$ cat src/rtl/cam_capture_rgb111.sv
// Camera capture front end: samples an RGB565 byte stream from an asynchronous pixel clock,
// reduces each pixel to RGB111 and writes it into a frame buffer RAM.
module cam_capture_rgb111 #(
   parameter int unsigned AW    = 8,
   parameter int unsigned DW    = 3,
   parameter int unsigned IMG_W = 16,
   parameter int unsigned IMG_H = 12
) (
   input  logic          clk,
   input  logic          rst,
   input  logic          cam_pclk,
   input  logic          cam_vsync,
   input  logic          cam_href,
   input  logic [7:0]    cam_data,
   input  logic          capture_en,
   output logic [AW-1:0] DP_RAM_addr_in,
   output logic [DW-1:0] DP_RAM_data_in,
   output logic          DP_RAM_regW,
   output logic          frame_done,
   output logic          busy
);

   localparam int unsigned CW = $clog2(IMG_W + 1);
   localparam int unsigned RW = $clog2(IMG_H + 1);
   localparam logic [CW-1:0] COL_MAX = CW'(IMG_W);
   localparam logic [RW-1:0] ROW_MAX = RW'(IMG_H);
   localparam logic [AW-1:0] IMG_W_A = AW'(IMG_W);

   typedef enum logic [1:0] {StIdle, StSync, StCapture} state_e;

   state_e        state_q;
   logic [2:0]    pclk_sync, vsync_sync, href_sync;
   logic [2:0]    data_s1;
   logic [1:0]    hi_q;
   logic [CW-1:0] col_q;
   logic [RW-1:0] row_q;
   logic          phase_q, line_pix_q;

   // Only R (bit 7), G (bit 2) and B (bit 4) survive the RGB111 reduction.
   logic unused_data;
   assign unused_data = ^{cam_data[6:5], cam_data[3], cam_data[1:0]};

   // [0] first stage, [1] synchronized level, [2] previous synchronized level
   always_ff @(posedge clk or negedge rst) begin
      if (!rst) begin
         pclk_sync  <= '0;
         vsync_sync <= '0;
         href_sync  <= '0;
         data_s1    <= '0;
      end else begin
         pclk_sync  <= {pclk_sync[1:0], cam_pclk};
         vsync_sync <= {vsync_sync[1:0], cam_vsync};
         href_sync  <= {href_sync[1:0], cam_href};
         data_s1    <= {cam_data[7], cam_data[4], cam_data[2]};
      end
   end

   logic pclk_evt, vs_fall, vs_rise, href_fall, href_act, pix_done;
   logic [AW-1:0] wr_addr;

   assign pclk_evt  = pclk_sync[1] & ~pclk_sync[2];
   assign vs_fall   = vsync_sync[2] & ~vsync_sync[1];
   assign vs_rise   = vsync_sync[1] & ~vsync_sync[2];
   assign href_fall = href_sync[2] & ~href_sync[1];
   // A byte arriving together with the href falling edge still belongs to the line.
   assign href_act  = href_sync[1] | href_sync[2];
   assign pix_done  = pclk_evt & href_act & phase_q;
   assign wr_addr   = AW'(row_q) * IMG_W_A + AW'(col_q);

   always_ff @(posedge clk or negedge rst) begin
      if (!rst) begin
         state_q        <= StIdle;
         busy           <= 1'b0;
         frame_done     <= 1'b0;
         DP_RAM_regW    <= 1'b0;
         DP_RAM_addr_in <= '0;
         DP_RAM_data_in <= '0;
         hi_q           <= '0;
         col_q          <= '0;
         row_q          <= '0;
         phase_q        <= 1'b0;
         line_pix_q     <= 1'b0;
      end else begin
         DP_RAM_regW <= 1'b0;
         frame_done  <= 1'b0;
         unique case (state_q)
            StIdle: begin
               if (capture_en) begin
                  state_q <= StSync;
                  busy    <= 1'b1;
               end
            end
            StSync: begin
               if (vs_fall) begin
                  state_q    <= StCapture;
                  col_q      <= '0;
                  row_q      <= '0;
                  phase_q    <= 1'b0;
                  line_pix_q <= 1'b0;
               end
            end
            StCapture: begin
               if (vs_rise) begin
                  frame_done <= 1'b1;
                  state_q    <= capture_en ? StSync : StIdle;
                  busy       <= capture_en;
               end else begin
                  if (pclk_evt && href_act) begin
                     if (!phase_q) begin
                        hi_q    <= {data_s1[2], data_s1[0]};
                        phase_q <= 1'b1;
                     end else begin
                        phase_q    <= 1'b0;
                        line_pix_q <= 1'b1;
                        if (col_q < COL_MAX && row_q < ROW_MAX) begin
                           DP_RAM_regW    <= 1'b1;
                           DP_RAM_addr_in <= wr_addr;
                           DP_RAM_data_in <= DW'({hi_q[1], hi_q[0], data_s1[1]});
                           col_q          <= col_q + 1'b1;
                        end
                     end
                  end
                  // Line end overrides the pixel update above when both occur together.
                  if (href_fall) begin
                     col_q      <= '0;
                     phase_q    <= 1'b0;
                     line_pix_q <= 1'b0;
                     if ((line_pix_q || pix_done) && row_q < ROW_MAX) row_q <= row_q + 1'b1;
                  end
               end
            end
            default: begin
               state_q <= StIdle;
               busy    <= 1'b0;
            end
         endcase
      end
   end

endmodule
$ cat config.mk
export PLATFORM = asap7
export DESIGN_NAME = cam_capture_rgb111
export DESIGN_NICKNAME = d
export VERILOG_FILES = /design/src/rtl/cam_capture_rgb111.sv
export SDC_FILE = /design/constraint.sdc
export NUM_CORES = 1
export LEC_CHECK = 0
export BUFFER_PORTS_ARGS = -buffer_cell BUFx2_ASAP7_75t_R
export CORE_MARGIN = 1
export CORE_UTILIZATION = 36
export CORNER = WC
export CTS_BUF_LIST = BUFx8_ASAP7_75t_R
export CTS_CLUSTER_DIAMETER = 30
export DETAILED_ROUTE_END_ITERATION = 7
export GPL_TIMING_DRIVEN = 0
export SLEW_MARGIN = 40
export SYNTH_ARGS = -nofsm -noshare
export SYNTH_HDL_FRONTEND = slang
export SYNTH_SLANG_ARGS = --single-unit
$ cat constraint.sdc
# times in ps, capacitances in fF
create_clock -name clk -period 500 [get_ports clk]
set_input_delay 100 -clock clk [delete_from_list [all_inputs] [get_ports clk]]
set_output_delay 100 -clock clk [all_outputs]
set_load 2 [all_outputs]
Word-level counts from Yosys, hierarchy flattened
Cells that the tools add are included. W data, S select, Z words.

Input port bits: 14. Memories kept: 0. Output and inout port bits: 14. Bits in read-only memories: 0. Bits in writable memories: 0. Flip-flop bits (word level): 41. Word-level logic and storage cells: 97. Latch bits: 0.

Bitwise operators: 14. Multipliers: 0. Magnitude comparators: 2. Shift operators: 0. Div/mod/pow operators: 0. Equality and inequality tests: 11. Add/sub/neg operators: 3. Muxes and demuxes: 38. Reduce and logical (&&, ||, !) cells: 14.

Operators by type and width (number): $mux W5 (6); $mux W1 (19); $mux W4 (4); $reduce_and A5 Y1 (3); $ne A2 B2 Y1 const B (6); $pmux W5 S2 (1); $ne A3 B3 Y1 const B (3); $add A8 B5 Y8 (1); $pmux W4 S2 (1); $reduce_and A4 Y1 (2); $not A1 Y1 (7); $and A1 B1 Y1 (6); $mux W2 (3); $pmux W2 S3 (1); $reduce_and A3 Y1 (2); $reduce_and A6 Y1 (1); $add A5 B1 Y5 const B (1); $lt A5 B5 Y1 const B (1); $add A4 B1 Y4 const B (1); $lt A4 B4 Y1 const B (1); $pmux W1 S2 (2); $logic_and A1 B1 Y1 (3); $pmux W1 S3 (1); $eq A2 B1 Y1 const B (1); 5 further kinds (5).

Longest topological paths before layout
Gate-level depths: netlist of the first run.

Depth after elaboration: 10. Gate-level depth with buffers: 8.

Worst setup path before layout of the first run
Ideal clock, no wire load.

Path kind: reg-to-reg. Start: reg href_sync[2]. End: reg col_q[4]. Data arrival time: 374.1 ps. Period minus slack after synthesis: 412.2 ps. Setup slack: 87.8 ps. Stages on the path, launching flop included: 6. Path buffers: 0. Cells stage by stage: DFFASRHQNx1 -> AND2x2 -> OR5x1 -> OR4x1 -> OR3x1 -> AOI21x1.

Longest elaborated chain between the ends: 4. Elaborated cells between the ends (all ways): 10. Those cells by class: eq/ne: 3; mux: 3; bitwise: 2; reduce/logical: 2.

RTL lines: start, declared (RTL line 32) `logic [2:0] pclk_sync, vsync_sync, href_sync;`; start signal, assigned (RTL line 53) `href_sync <= {href_sync[1:0], cam_href};`; $or A1 B1 Y1 / $and A1 B1 Y1 (equally long branches) (RTL line 66, 64); $logic_and A1 B1 Y1 / $mux W5 (equally long branches) (RTL line 108, 124); $ne A3 B3 Y1 (no source line) / $mux W5 (equally long branches); $reduce_and A6 Y1 (no source line) / $pmux W5 S2 (equally long branches); end signal, assigned (RTL line 119) `col_q <= col_q + 1'b1;`; end, declared (RTL line 35) `logic [CW-1:0] col_q;`.

Several ways; a longest one is shown, not always the timed one. The select of a mux whose other input is x is not followed. A chain may end at the register's enable or synchronous reset.

Worst setup path in the final report of the first run
Start: reg state_q[0]. End: reg phase_q.

Longest elaborated chain between the ends: 3. Elaborated cells between the ends (all ways): 8. Those cells by class: eq/ne: 5; mux: 1; reduce/logical: 2.

RTL lines: start, declared (RTL line 31) `state_e state_q;`; start signal, assigned (RTL line 72) `state_q <= StIdle;`; start signal, assigned (RTL line 89) `state_q <= StSync;`; start signal, assigned (RTL line 95) `state_q <= StCapture;`; $eq A2 B2 Y1 / $eq A2 B1 Y1 (equally long branches) (RTL line 86) `unique case (state_q)`; $ne A3 B3 Y1 (no source line), or another cell as far along; $reduce_and A4 Y1 (no source line); end signal, assigned (RTL line 81) `phase_q <= 1'b0;`; end signal, assigned (RTL line 98) `phase_q <= 1'b0;`; end signal, assigned (RTL line 111) `phase_q <= 1'b1;`; end, declared (RTL line 37) `logic phase_q, line_pix_q;`.

Several ways; a longest one is shown, not always the timed one.

==> results of run 1 <==
[worst paths after layout]
| check | start | endpoint | slack [ps] | depth (start not counted) |
|---|---|---|---|---|
| setup / recovery | state_q[0] | phase_q | 64 | 6 |
| hold / removal | cam_data[4] | data_s1[1] | 31 | 1 |
| setup reg to reg | state_q[0] | phase_q | 64 | 6 |
| hold reg to reg | vsync_sync[0] | vsync_sync[1] | 68 | 1 |
| max in group asynchronous | rst | row_q[3] | 398 | 1 |
| min in group asynchronous | rst | frame_done | 57 | 1 |
[final cells by class]
class | count | area, um^2 | area share (%)
Sequential cell | 41 | 15.5 | 45.8
Multi-Input combinational cell | 94 | 9.75 | 28.7
Tap cell | 64 | 1.87 | 5.50
Tie cell | 41 | 1.79 | 5.28
Timing Repair Buffer | 22 | 1.63 | 4.81
Inverter | 34 | 1.56 | 4.59
Clock buffer | 7 | 1.22 | 3.61
Buffer | 5 | 0.525 | 1.55
Clock inverter | 1 | 0.0583 | 0.172
[stage by stage]
stage | cell area, um^2 | hold slack, ps | utilization, % | setup WS (ps)
6_report | 34.0 | 31.2 | 45.2 | 63.6
5_1_grt | 34.0 | 29.7 | 45.2 | 48.2
4_1_cts | 33.9 | 31.2 | 45.2 | 64.3
3_5_place_dp | 32.7 | 68.0 | 43.5 | 68.7
3_3_place_gp | 32.6 | 67.4 | 43.5 | 67.5
2_1_floorplan | 29.2 | 67.2 | - | 87.8
[report_power, final]
group / internal, W / total [W] / switching [W]
logic: 0.0000201 / 0.0000452 / 0.0000250
clock network: 0.0000375 / 0.0000617 / 0.0000242
registers: 0.0000628 / 0.0000698 / 0.00000689
total: 0.000120 / 0.000177 / 0.0000561
[per-layer routing]
metal | up-vias | global-route usage (%) | wire, um
M7 | - | 0 | 0
M6 | 0 | 0 | 0
M5 | 0 | 1.94 | 18
M4 | 21 | 1.83 | 24
M3 | 67 | 10.1 | 218
M2 | 996 | 10.7 | 168
M1 | 678 | - | -
[cell usage in the layout, fill, tap and decap left out, types with 6 or more instances in the layout]
cell | netlist | layout
NAND2x1 | 15 | 15
DFFASRHQNx1 | 41 | 41
BUFx8 | 0 | 7
AO21x1 | 15 | 15
INVx1 | 30 | 30
AOI21x1 | 6 | 6
BUFx2 | 2 | 23
OA21x2 | 17 | 17
AND3x1 | 6 | 6
TIEHIx1 | 1 | 41
[cells by family (layout without fill, tap and decap cells)]
kind of cell | Yosys count | count (layout) | share of synthesized area [%]
AO/OA/AOI/OAI | 50 | 50 | 19.6
buffers and inverters | 39 | 69 | 7.60
flip-flops | 41 | 41 | 56.7
other | 1 | 41 | 0.159
AND/OR/NAND/NOR | 44 | 44 | 15.9
[flip-flops by register name, indices dropped and copies added, names as in the netlist, 3 cells and up]
register	flops
DP_RAM_addr_in	8
col_q	5
row_q	4
DP_RAM_data_in	3
data_s1	3
href_sync	3
pclk_sync	3
vsync_sync	3
==> impl_metrics.py, run 1 <==
metrics = {
    "run_status": {
        "outcome": "finished, final reports clean",
    },
    "worst_setup_path": {
        "critical_path.max_fanout": 8,
        "max_stage_delay_ps": 123,
        "cp-end-kind": "flip-flop",
        "cp_num_buf_inv": 2,
        "crit_slowest_cell": "DFFASRHQNx1",
        "worst_ep_arrival_time_ps": 474,
        "path_cells": "INVx1, AND4x2, AOI211x1, AO21x1, AO32x1, BUFx2",
        "critPathTopFamily": "compound AO/OA/AOI/OAI gates",
        "required_ps": 537,
        "criticalPathCategory": "flip-flop to flip-flop",
        "start_kind": "flip-flop",
    },
    "power_and_ir_drop": {
        "p_leak_nw": 332,
        "pwr_density_cell_nw_per_um2": 5210,
        "p_total_w": 0.000177,
        "ir_drop_mv": 1.34,
    },
    "timing": {
        "slew_headroom_pct": 46.8,
        "grt_setup_unrepaired": "false",
        "min_period_ps": 436,
        "finalSetupTns_ps": 0,
        "skew_ps": 3.85,
        "slew_viol_final": 0,
        "max_freq_ghz": 2.29,
        "hold_viol_final": 0,
        "setup_viol": 0,
        "worst_pin_slew_ps": 170,
        "period_share_pct": 87.3,
    },
    "placed_design": {
        "gp_congestion": 0.512,
        "dpl.cell_count": 301,
        "post-dp-hpwl_um": 323,
        "portBuffers": 22,
    },
    "yosys": {
        "syn_area_um2": 27.4,
        "ys_seq_area_share_pct": 56.7,
        "ys_ff_latch": 41,
        "synth_ff_type": "DFFASRHQNx1",
        "async_flop_share_pct": 100,
        "synthTopCellsByArea": "DFFASRHQNx1 57%, OA21x2 6.3%, AO21x1 4.8%",
        "syn_inst": 175,
        "synth_commonest_cells": "41 x DFFASRHQNx1, 30 x INVx1, 17 x OA21x2, 15 x AO21x1, 15 x NAND2x1",
        "synth_area_leader_cell": "DFFASRHQNx1",
        "yosysWarnings": 1,
        "synth_top_area_share_pct": 56.7,
        "yosys.cell_count.top_type": "DFFASRHQNx1",
        "synth_cell_type_count": 30,
        "avgSynthCellArea_um2": 0.157,
    },
    "grt": {
        "grt_pass1_wl_um": 719,
        "grt_usage_pct": 4.99,
        "grt_max_degree": 42,
        "grt_pass1_vias": 1629,
        "grt_overflow": 0,
    },
    "route": {
        "dr.pass1.iters": 2,
        "vias": 1762,
        "drt-total-wl_um": 428,
        "post_drt_wl_per_cell_um": 1.39,
        "drt-initial-drc-count": 41,
        "viasPerCell": 5.70,
        "ant_nets": 0,
        "drc_errors": 0,
    },
    "floorplanning": {
        "core_um2": 75.1,
        "initial_core_util_pct": 36.5,
        "fp.dieH_um": 10.7,
        "io_pins": 28,
        "placementRows": 32,
        "die-area_um2": 115,
        "dieWidth_um": 10.7,
    },
    "clock_network": {
        "clockRootBuffer": "BUFx8",
        "postCtsResizedCells": 0,
        "clk_pin_slew_ps": 24,
        "cts_max_path_buffers": 2,
        "cts_tree": "done",
        "clock_latency_ps": 68,
        "cts_buffers": 5,
        "post_cts.repair.setup_buffers": 0,
        "ctsHoldBuffers": 0,
        "cts_sinks": 41,
        "cts_max_level": 2,
    },
    "run": {
        "cap_violations": 0,
    },
    "layout": {
        "nFillCells": 408,
        "final_cells": 309,
        "drive_gt1_share_pct": 27.3,
        "antenna_cells": 0,
        "area_growth_pct": 23.8,
        "nNetsFinal": 258,
    },
    "hold_path": {
        "hp-class": "input port to flip-flop",
    },
}
Note: power is estimated with default switching activity, not from simulation.
==> run 2, diff against run 1 <==
- ABC_AREA: not set -> 1
- BUFFER_PORTS_ARGS: -buffer_cell BUFx2_ASAP7_75t_R -> not set
- DONT_BUFFER_PORTS: not set -> 1
==> run 2 against run 1 <==
Clock-buffer cell count down 2. Fmax up 0.90%. Cell count up 5.8%. Area after synthesis up 12%.
==> impl_metrics.py, run 2 <==
metrics = {
    "floorplanning": {
        "io_pins": 28,
        "dieWidth_um": 11.3,
        "initial_core_util_pct": 37.7,
        "placementRows": 33,
        "core_um2": 81.8,
        "die-area_um2": 127,
        "fp.dieH_um": 11.3,
    },
    "timing": {
        "finalSetupTns_ps": 0,
        "setup_viol": 0,
        "whs_ps": 4.00,
        "slew_headroom_pct": 47.3,
        "skew_ps": 3.52,
        "worst_pin_slew_ps": 169,
        "slew_viol_final": 0,
        "hold_viol_final": 0,
        "max_freq_ghz": 2.31,
        "grt_setup_unrepaired": "false",
        "period_share_pct": 86.5,
        "min_period_ps": 433,
    },
    "worst_setup_path": {
        "cp-end-kind": "flip-flop",
        "r2r_cells": 6,
        "criticalPathCategory": "flip-flop to flip-flop",
        "rrSetupSlack_ps": 67,
        "required_ps": 537,
        "critical_path.max_fanout": 10,
        "worst_ep_arrival_time_ps": 469,
        "start_kind": "flip-flop",
    },
    "run": {
        "cap_violations": 0,
    },
    "layout": {
        "area_growth_pct": 16.4,
        "layout_common_cells": "41 x DFFASRHQNx1, 41 x TIEHIx1, 41 x INVx1",
        "largest_reg_flops": 8,
        "multiInputGateArea_um2": 12.7,
        "antenna_cells": 0,
        "nFillCells": 438,
        "nNetsFinal": 274,
        "seq_area_um2": 15.5,
        "reg_top3": "DP_RAM_addr_in x8, col_q x5, row_q x4",
        "regMostFlops": "DP_RAM_addr_in",
        "drive_gt1_share_pct": 11.1,
    },
    "grt": {
        "grt_max_degree": 42,
        "grt_pass1_wl_um": 797,
        "grt_usage_pct": 4.95,
        "grt_overflow": 0,
        "grt_pass1_vias": 1699,
    },
    "yosys": {
        "ys_seq_area_share_pct": 50.4,
        "synth_commonest_cells": "41 x DFFASRHQNx1, 41 x INVx1, 37 x OAI21x1, 28 x NAND2x1, 17 x NOR2x1",
        "syn_area_um2": 30.8,
        "synth-simple-area-share_pct": 21.4,
        "synth_ff_type": "DFFASRHQNx1",
        "avgSynthCellArea_um2": 0.147,
        "synth_xor_area_share_pct": 1.04,
        "synth_area_leader_cell": "DFFASRHQNx1",
        "synth_cell_type_count": 23,
        "synthAdderAreaFrac_pct": 0,
        "yosysWarnings": 1,
        "synth_top_area_share_pct": 50.4,
        "ys_ff_latch": 41,
        "synth_comb_area_leader": "simple AND/OR/NAND/NOR gates",
        "async_flop_share_pct": 100,
        "syn_inst": 210,
        "synthTopCellsByArea": "DFFASRHQNx1 50%, OAI21x1 14%, NAND2x1 8.0%",
        "synth_compound_area_share_pct": 18.9,
    },
    "clock_network": {
        "clockRootBuffer": "BUFx8",
        "clock_latency_ps": 68,
        "clk_pin_slew_ps": 25,
        "cts_tree": "done",
        "cts_max_level": 2,
        "cts_sinks": 41,
        "cts_max_path_buffers": 2,
        "cts_buffers": 5,
    },
    "route": {
        "drt-total-wl_um": 469,
        "post_drt_wl_per_cell_um": 1.43,
        "viasPerCell": 5.44,
        "drt-initial-drc-count": 52,
        "ant_nets": 0,
        "dr.pass1.iters": 2,
        "vias": 1779,
        "drc_errors": 0,
    },
    "hold_path": {
        "hold_depth": 0,
        "hp-class": "input port to flip-flop",
    },
    "power_and_ir_drop": {
        "ir_drop_mv": 1.37,
        "p_total_w": 0.000180,
        "pwr_density_cell_nw_per_um2": 5030,
        "p_switching_w": 0.0000731,
        "p_clk_share_pct": 30.4,
        "p_comb_share_pct": 30.4,
        "p_leak_nw": 331,
        "p_seq_share_pct": 39.3,
        "internal_power_w": 0.000107,
        "switching_share_pct": 40.5,
    },
    "placed_design": {
        "portBuffers": 0,
        "gp_congestion": 0.516,
        "post-dp-hpwl_um": 357,
    },
    "run_status": {
        "outcome": "finished, final reports clean",
    },
}
-- run 2: cell count changes after synthesis, sizes merged, moves of 3 or more --
cell,change
NOR2,+18
INV,+11
OA21,-17
OAI21,+36
OA211,-3
NAND2,+14
AND4,-3
OR5,-3
AO21,-10
-- run 2: worst paths after layout --
check,endpoint,from
worst min register to register,href_sync[1],href_sync[0]
worst max-delay path,DP_RAM_data_in[1],state_q[0]
worst min-delay path,pclk_sync[0],cam_pclk
max in group asynchronous,state_q[1],rst
worst max register to register,DP_RAM_data_in[1],state_q[0]
min in group asynchronous,DP_RAM_addr_in[1],rst
-- run 2: cell families (layout without fill, tap and decap cells) --
family,count (synthesis),in the layout
buf+inv,48,59
flops,41,41
compound gates,51,51
xor+xnor,2,2
other cells,1,41
simple gates,67,67
-- run 2: per-layer routing --
| metal | track usage, % | up-vias | wire length [um] | part of all wire (%) |
|---|---|---|---|---|
| M7 | 0 | - | 0 | 0 |
| M6 | 0 | 0 | 0 | 0 |
| M5 | 1.24 | 0 | 9 | 1.9 |
| M4 | 2.26 | 13 | 36 | 7.7 |
| M3 | 9.74 | 62 | 235 | 50 |
| M2 | 11.0 | 997 | 187 | 40 |
| M1 | - | 707 | - | - |
-- run 2: critical path: stages (launching register included) --
cell	delay (ps)
DFFASRHQNx1	113
INVx4	26
NOR2x2	36
OAI21x1	60
NOR2x2	88
BUFx12f	53
OAI21x1	18
-- run 2: area by class of cell --
class	instances	share of cell area (%)
clock inverter	3	0.569
buffer	3	1.14
tie	41	5.00
multi-input combinational	120	35.5
sequential	41	43.4
clock buffer	5	2.44
tap	66	5.37
timing repair buffer	3	0.813
inverter	45	5.77
-- run 2: power by group through the flow --
stage	Clock, W	Sequential (W)	Combinational (W)
3_5_place_dp	0	0.0000722	0.0000533
4_1_cts	0.0000559	0.0000710	0.0000552
5_1_grt	0.0000584	0.0000714	0.0000584
2_1_floorplan	0	0.0000715	0.0000477
3_3_place_gp	0	0.0000721	0.0000531
6_report	0.0000548	0.0000708	0.0000548
-- run 2: repair_timing --
| action | CTS | global route |
|---|---|---|
| hold endpoints to repair | 41 | 2 |
| setup buffers | 0 | 0 |
| endpoints found under the setup margin | 0 | 0 |
| hold buffers | 1 | 2 |
-- run 2: stage by stage --
stage	util [%]	std cells	setup WS, ps	cell area (um^2)
floorplan	-	250	111	32.6
global placement	42.2	316	70.6	34.5
detailed placement	42.2	316	68.8	34.5
CTS	43.7	325	67.5	35.7
global route	43.8	327	53.1	35.9
finish	43.8	327	67.5	35.9
==> run 3, diff against run 2 <==
- MAX_ROUTING_LAYER: not set -> M5
- PLACE_DENSITY: not set -> 0.61
==> run 3 against run 2 <==
Register-to-register slack hardly changed. Largest power group unchanged. Cell count decreased by 0.31%. Largest cell class unchanged. Clock power is 3% lower. Worst setup slack improved by 1.0 ps. Sequential cell count did not move. First-iteration DRC count decreased by 42%. Via count decreased by 1.0%. Highest routed layer unchanged.
==> impl_metrics.py, run 3 (synthesis results as in run 2) <==
metrics = {
    "run_status": {
        "outcome": "finished, final reports clean",
    },
    "route": {
        "vias": 1761,
        "ant_nets": 0,
        "post_drt_wl_per_cell_um": 1.36,
        "drt-total-wl_um": 442,
        "drt-initial-drc-count": 30,
        "maxUsedRoutingLayer": "M5",
        "drt-m2-wl_um": 187,
        "wl_m3_um": 215,
        "viasPerCell": 5.40,
        "drc_errors": 0,
        "dr.pass1.iters": 4,
        "wl_m4_um": 29,
    },
    "timing": {
        "hold_viol_final": 0,
        "skew_ps": 2.79,
        "slew_headroom_pct": 46.6,
        "slew_viol_final": 0,
        "worst_pin_slew_ps": 171,
        "grt_setup_unrepaired": "false",
        "period_share_pct": 86.3,
        "layout_setup_ws_ps": 68.5,
        "min_period_ps": 432,
        "max_freq_ghz": 2.32,
        "setup_viol": 0,
        "finalSetupTns_ps": 0,
    },
    "power_and_ir_drop": {
        "p_comb_share_pct": 30.5,
        "p_seq_share_pct": 39.8,
        "p_switching_w": 0.0000712,
        "p_clk_share_pct": 29.7,
        "ir_drop_mv": 1.42,
        "internal_power_w": 0.000107,
        "pwr_density_cell_nw_per_um2": 4990,
        "switching_share_pct": 40.0,
        "p_leak_nw": 328,
    },
    "clock_network": {
        "postCtsResizedCells": 0,
        "post_cts.repair.setup_buffers": 0,
        "cts_buffers": 5,
        "cts_max_path_buffers": 2,
        "cts_sinks": 41,
        "clk_pin_slew_ps": 23,
        "cts_tree": "done",
        "clockRootBuffer": "BUFx8",
        "clock_latency_ps": 67,
        "cts_max_level": 2,
    },
    "floorplanning": {
        "die-area_um2": 127,
        "fp.dieH_um": 11.3,
        "io_pins": 28,
        "core_um2": 81.8,
        "initial_core_util_pct": 37.7,
        "placementRows": 33,
        "dieWidth_um": 11.3,
    },
    "worst_setup_path": {
        "critical_path.max_fanout": 10,
        "criticalPathCategory": "flip-flop to flip-flop",
        "critPathLaunch": "state_q[0]",
        "r2r_cells": 6,
        "worst_ep_arrival_time_ps": 468,
        "cp-end-kind": "flip-flop",
        "start_kind": "flip-flop",
        "required_ps": 536,
        "timing.rr.start": "state_q[0]",
    },
    "placed_design": {
        "gp_congestion": 0.568,
        "portBuffers": 0,
        "preCtsSetupSlack_ps": 65.8,
        "post-dp-hpwl_um": 336,
    },
    "layout": {
        "area_growth_pct": 15.9,
        "nNetsFinal": 273,
        "layout_common_cells": "43 x INVx1, 41 x DFFASRHQNx1, 41 x TIEHIx1",
        "drive_gt1_share_pct": 10.0,
        "antenna_cells": 0,
        "multiInputGateArea_um2": 12.7,
        "regMostFlops": "DP_RAM_addr_in",
        "seq_area_um2": 15.5,
        "nFillCells": 426,
        "largest_reg_flops": 8,
        "reg_top3": "DP_RAM_addr_in x8, col_q x5, row_q x4",
        "layout_commonest_cell": "INVx1",
    },
    "grt": {
        "grt_usage_pct": 6.31,
        "grt_overflow": 0,
        "grt_pass1_vias": 1739,
        "grt_max_degree": 35,
        "grt_pass1_wl_um": 795,
    },
    "hold_path": {
        "hp-class": "input port to flip-flop",
        "hp-start": "cam_data[2]",
        "hold_depth": 0,
    },
    "run": {
        "cap_violations": 0,
    },
}
[run 3: cell types whose count changed in the layout (fill, tap and decap cells not counted), sizes merged]
cell / before / now
BUF: 11 / 10
[run 3: critical path: stages (launching register included)]
cell         delay (ps)
DFFASRHQNx1         113
INVx4                27
NOR2x2               36
OAI21x1              60
NOR2x2               87
BUFx12f              52
OAI21x1              19
[run 3: cell type report]
cell class | instances | area share, %
well taps | 66 | 5.39
clock buffers | 5 | 2.45
plain buffers | 3 | 1.14
repair buffers | 2 | 0.449
tie cells | 41 | 5.02
clock inverters | 3 | 0.490
flip-flops and latches | 41 | 43.5
multi-input cells | 120 | 35.7
inverters | 45 | 5.80
[run 3: layer usage]
layer	track usage, %	up-vias
M3	9.52	50
M6	-	0
M1	-	704
M2	11.3	989
M5	1.11	0
M7	-	-
M4	1.71	18
[run 3: metrics by stage]
step | cells | power (W) | util, % | cell area [um^2] | hold slack, ps
finish | 326 | 0.000178 | 43.6 | 35.7 | 5.88
global placement | 316 | 0.000125 | 42.2 | 34.5 | 68.2
detailed placement | 316 | 0.000125 | 42.2 | 34.5 | 69.0
floorplan | 250 | 0.000119 | - | 32.6 | 67.2
global route | 326 | 0.000186 | 43.6 | 35.7 | 1.95
CTS | 326 | 0.000180 | 43.6 | 35.7 | 4.69
[run 3: power groups by stage]
stage	registers, W	logic [W]	clock network [W]
after floorplan	0.0000715	0.0000477	0
after global placement	0.0000722	0.0000529	0
after detailed placement	0.0000722	0.0000531	0
after CTS	0.0000711	0.0000550	0.0000544
after global routing	0.0000716	0.0000582	0.0000567
final	0.0000709	0.0000543	0.0000529
[run 3: final timing paths]
path                                           to  slack [ps]
worst max-delay path            DP_RAM_addr_in[3]          68
worst min-delay path                   data_s1[0]           6
worst max register to register  DP_RAM_addr_in[3]          68
worst min register to register       pclk_sync[1]          67
max in group asynchronous                col_q[3]         407
min in group asynchronous              line_pix_q          31
[run 3: what timing repair did]
| action | in CTS | in global routing |
|---|---|---|
| setup endpoints to repair | 0 | 0 |
| hold buffers | 2 | 0 |
| endpoints found under the hold margin | 34 | 0 |
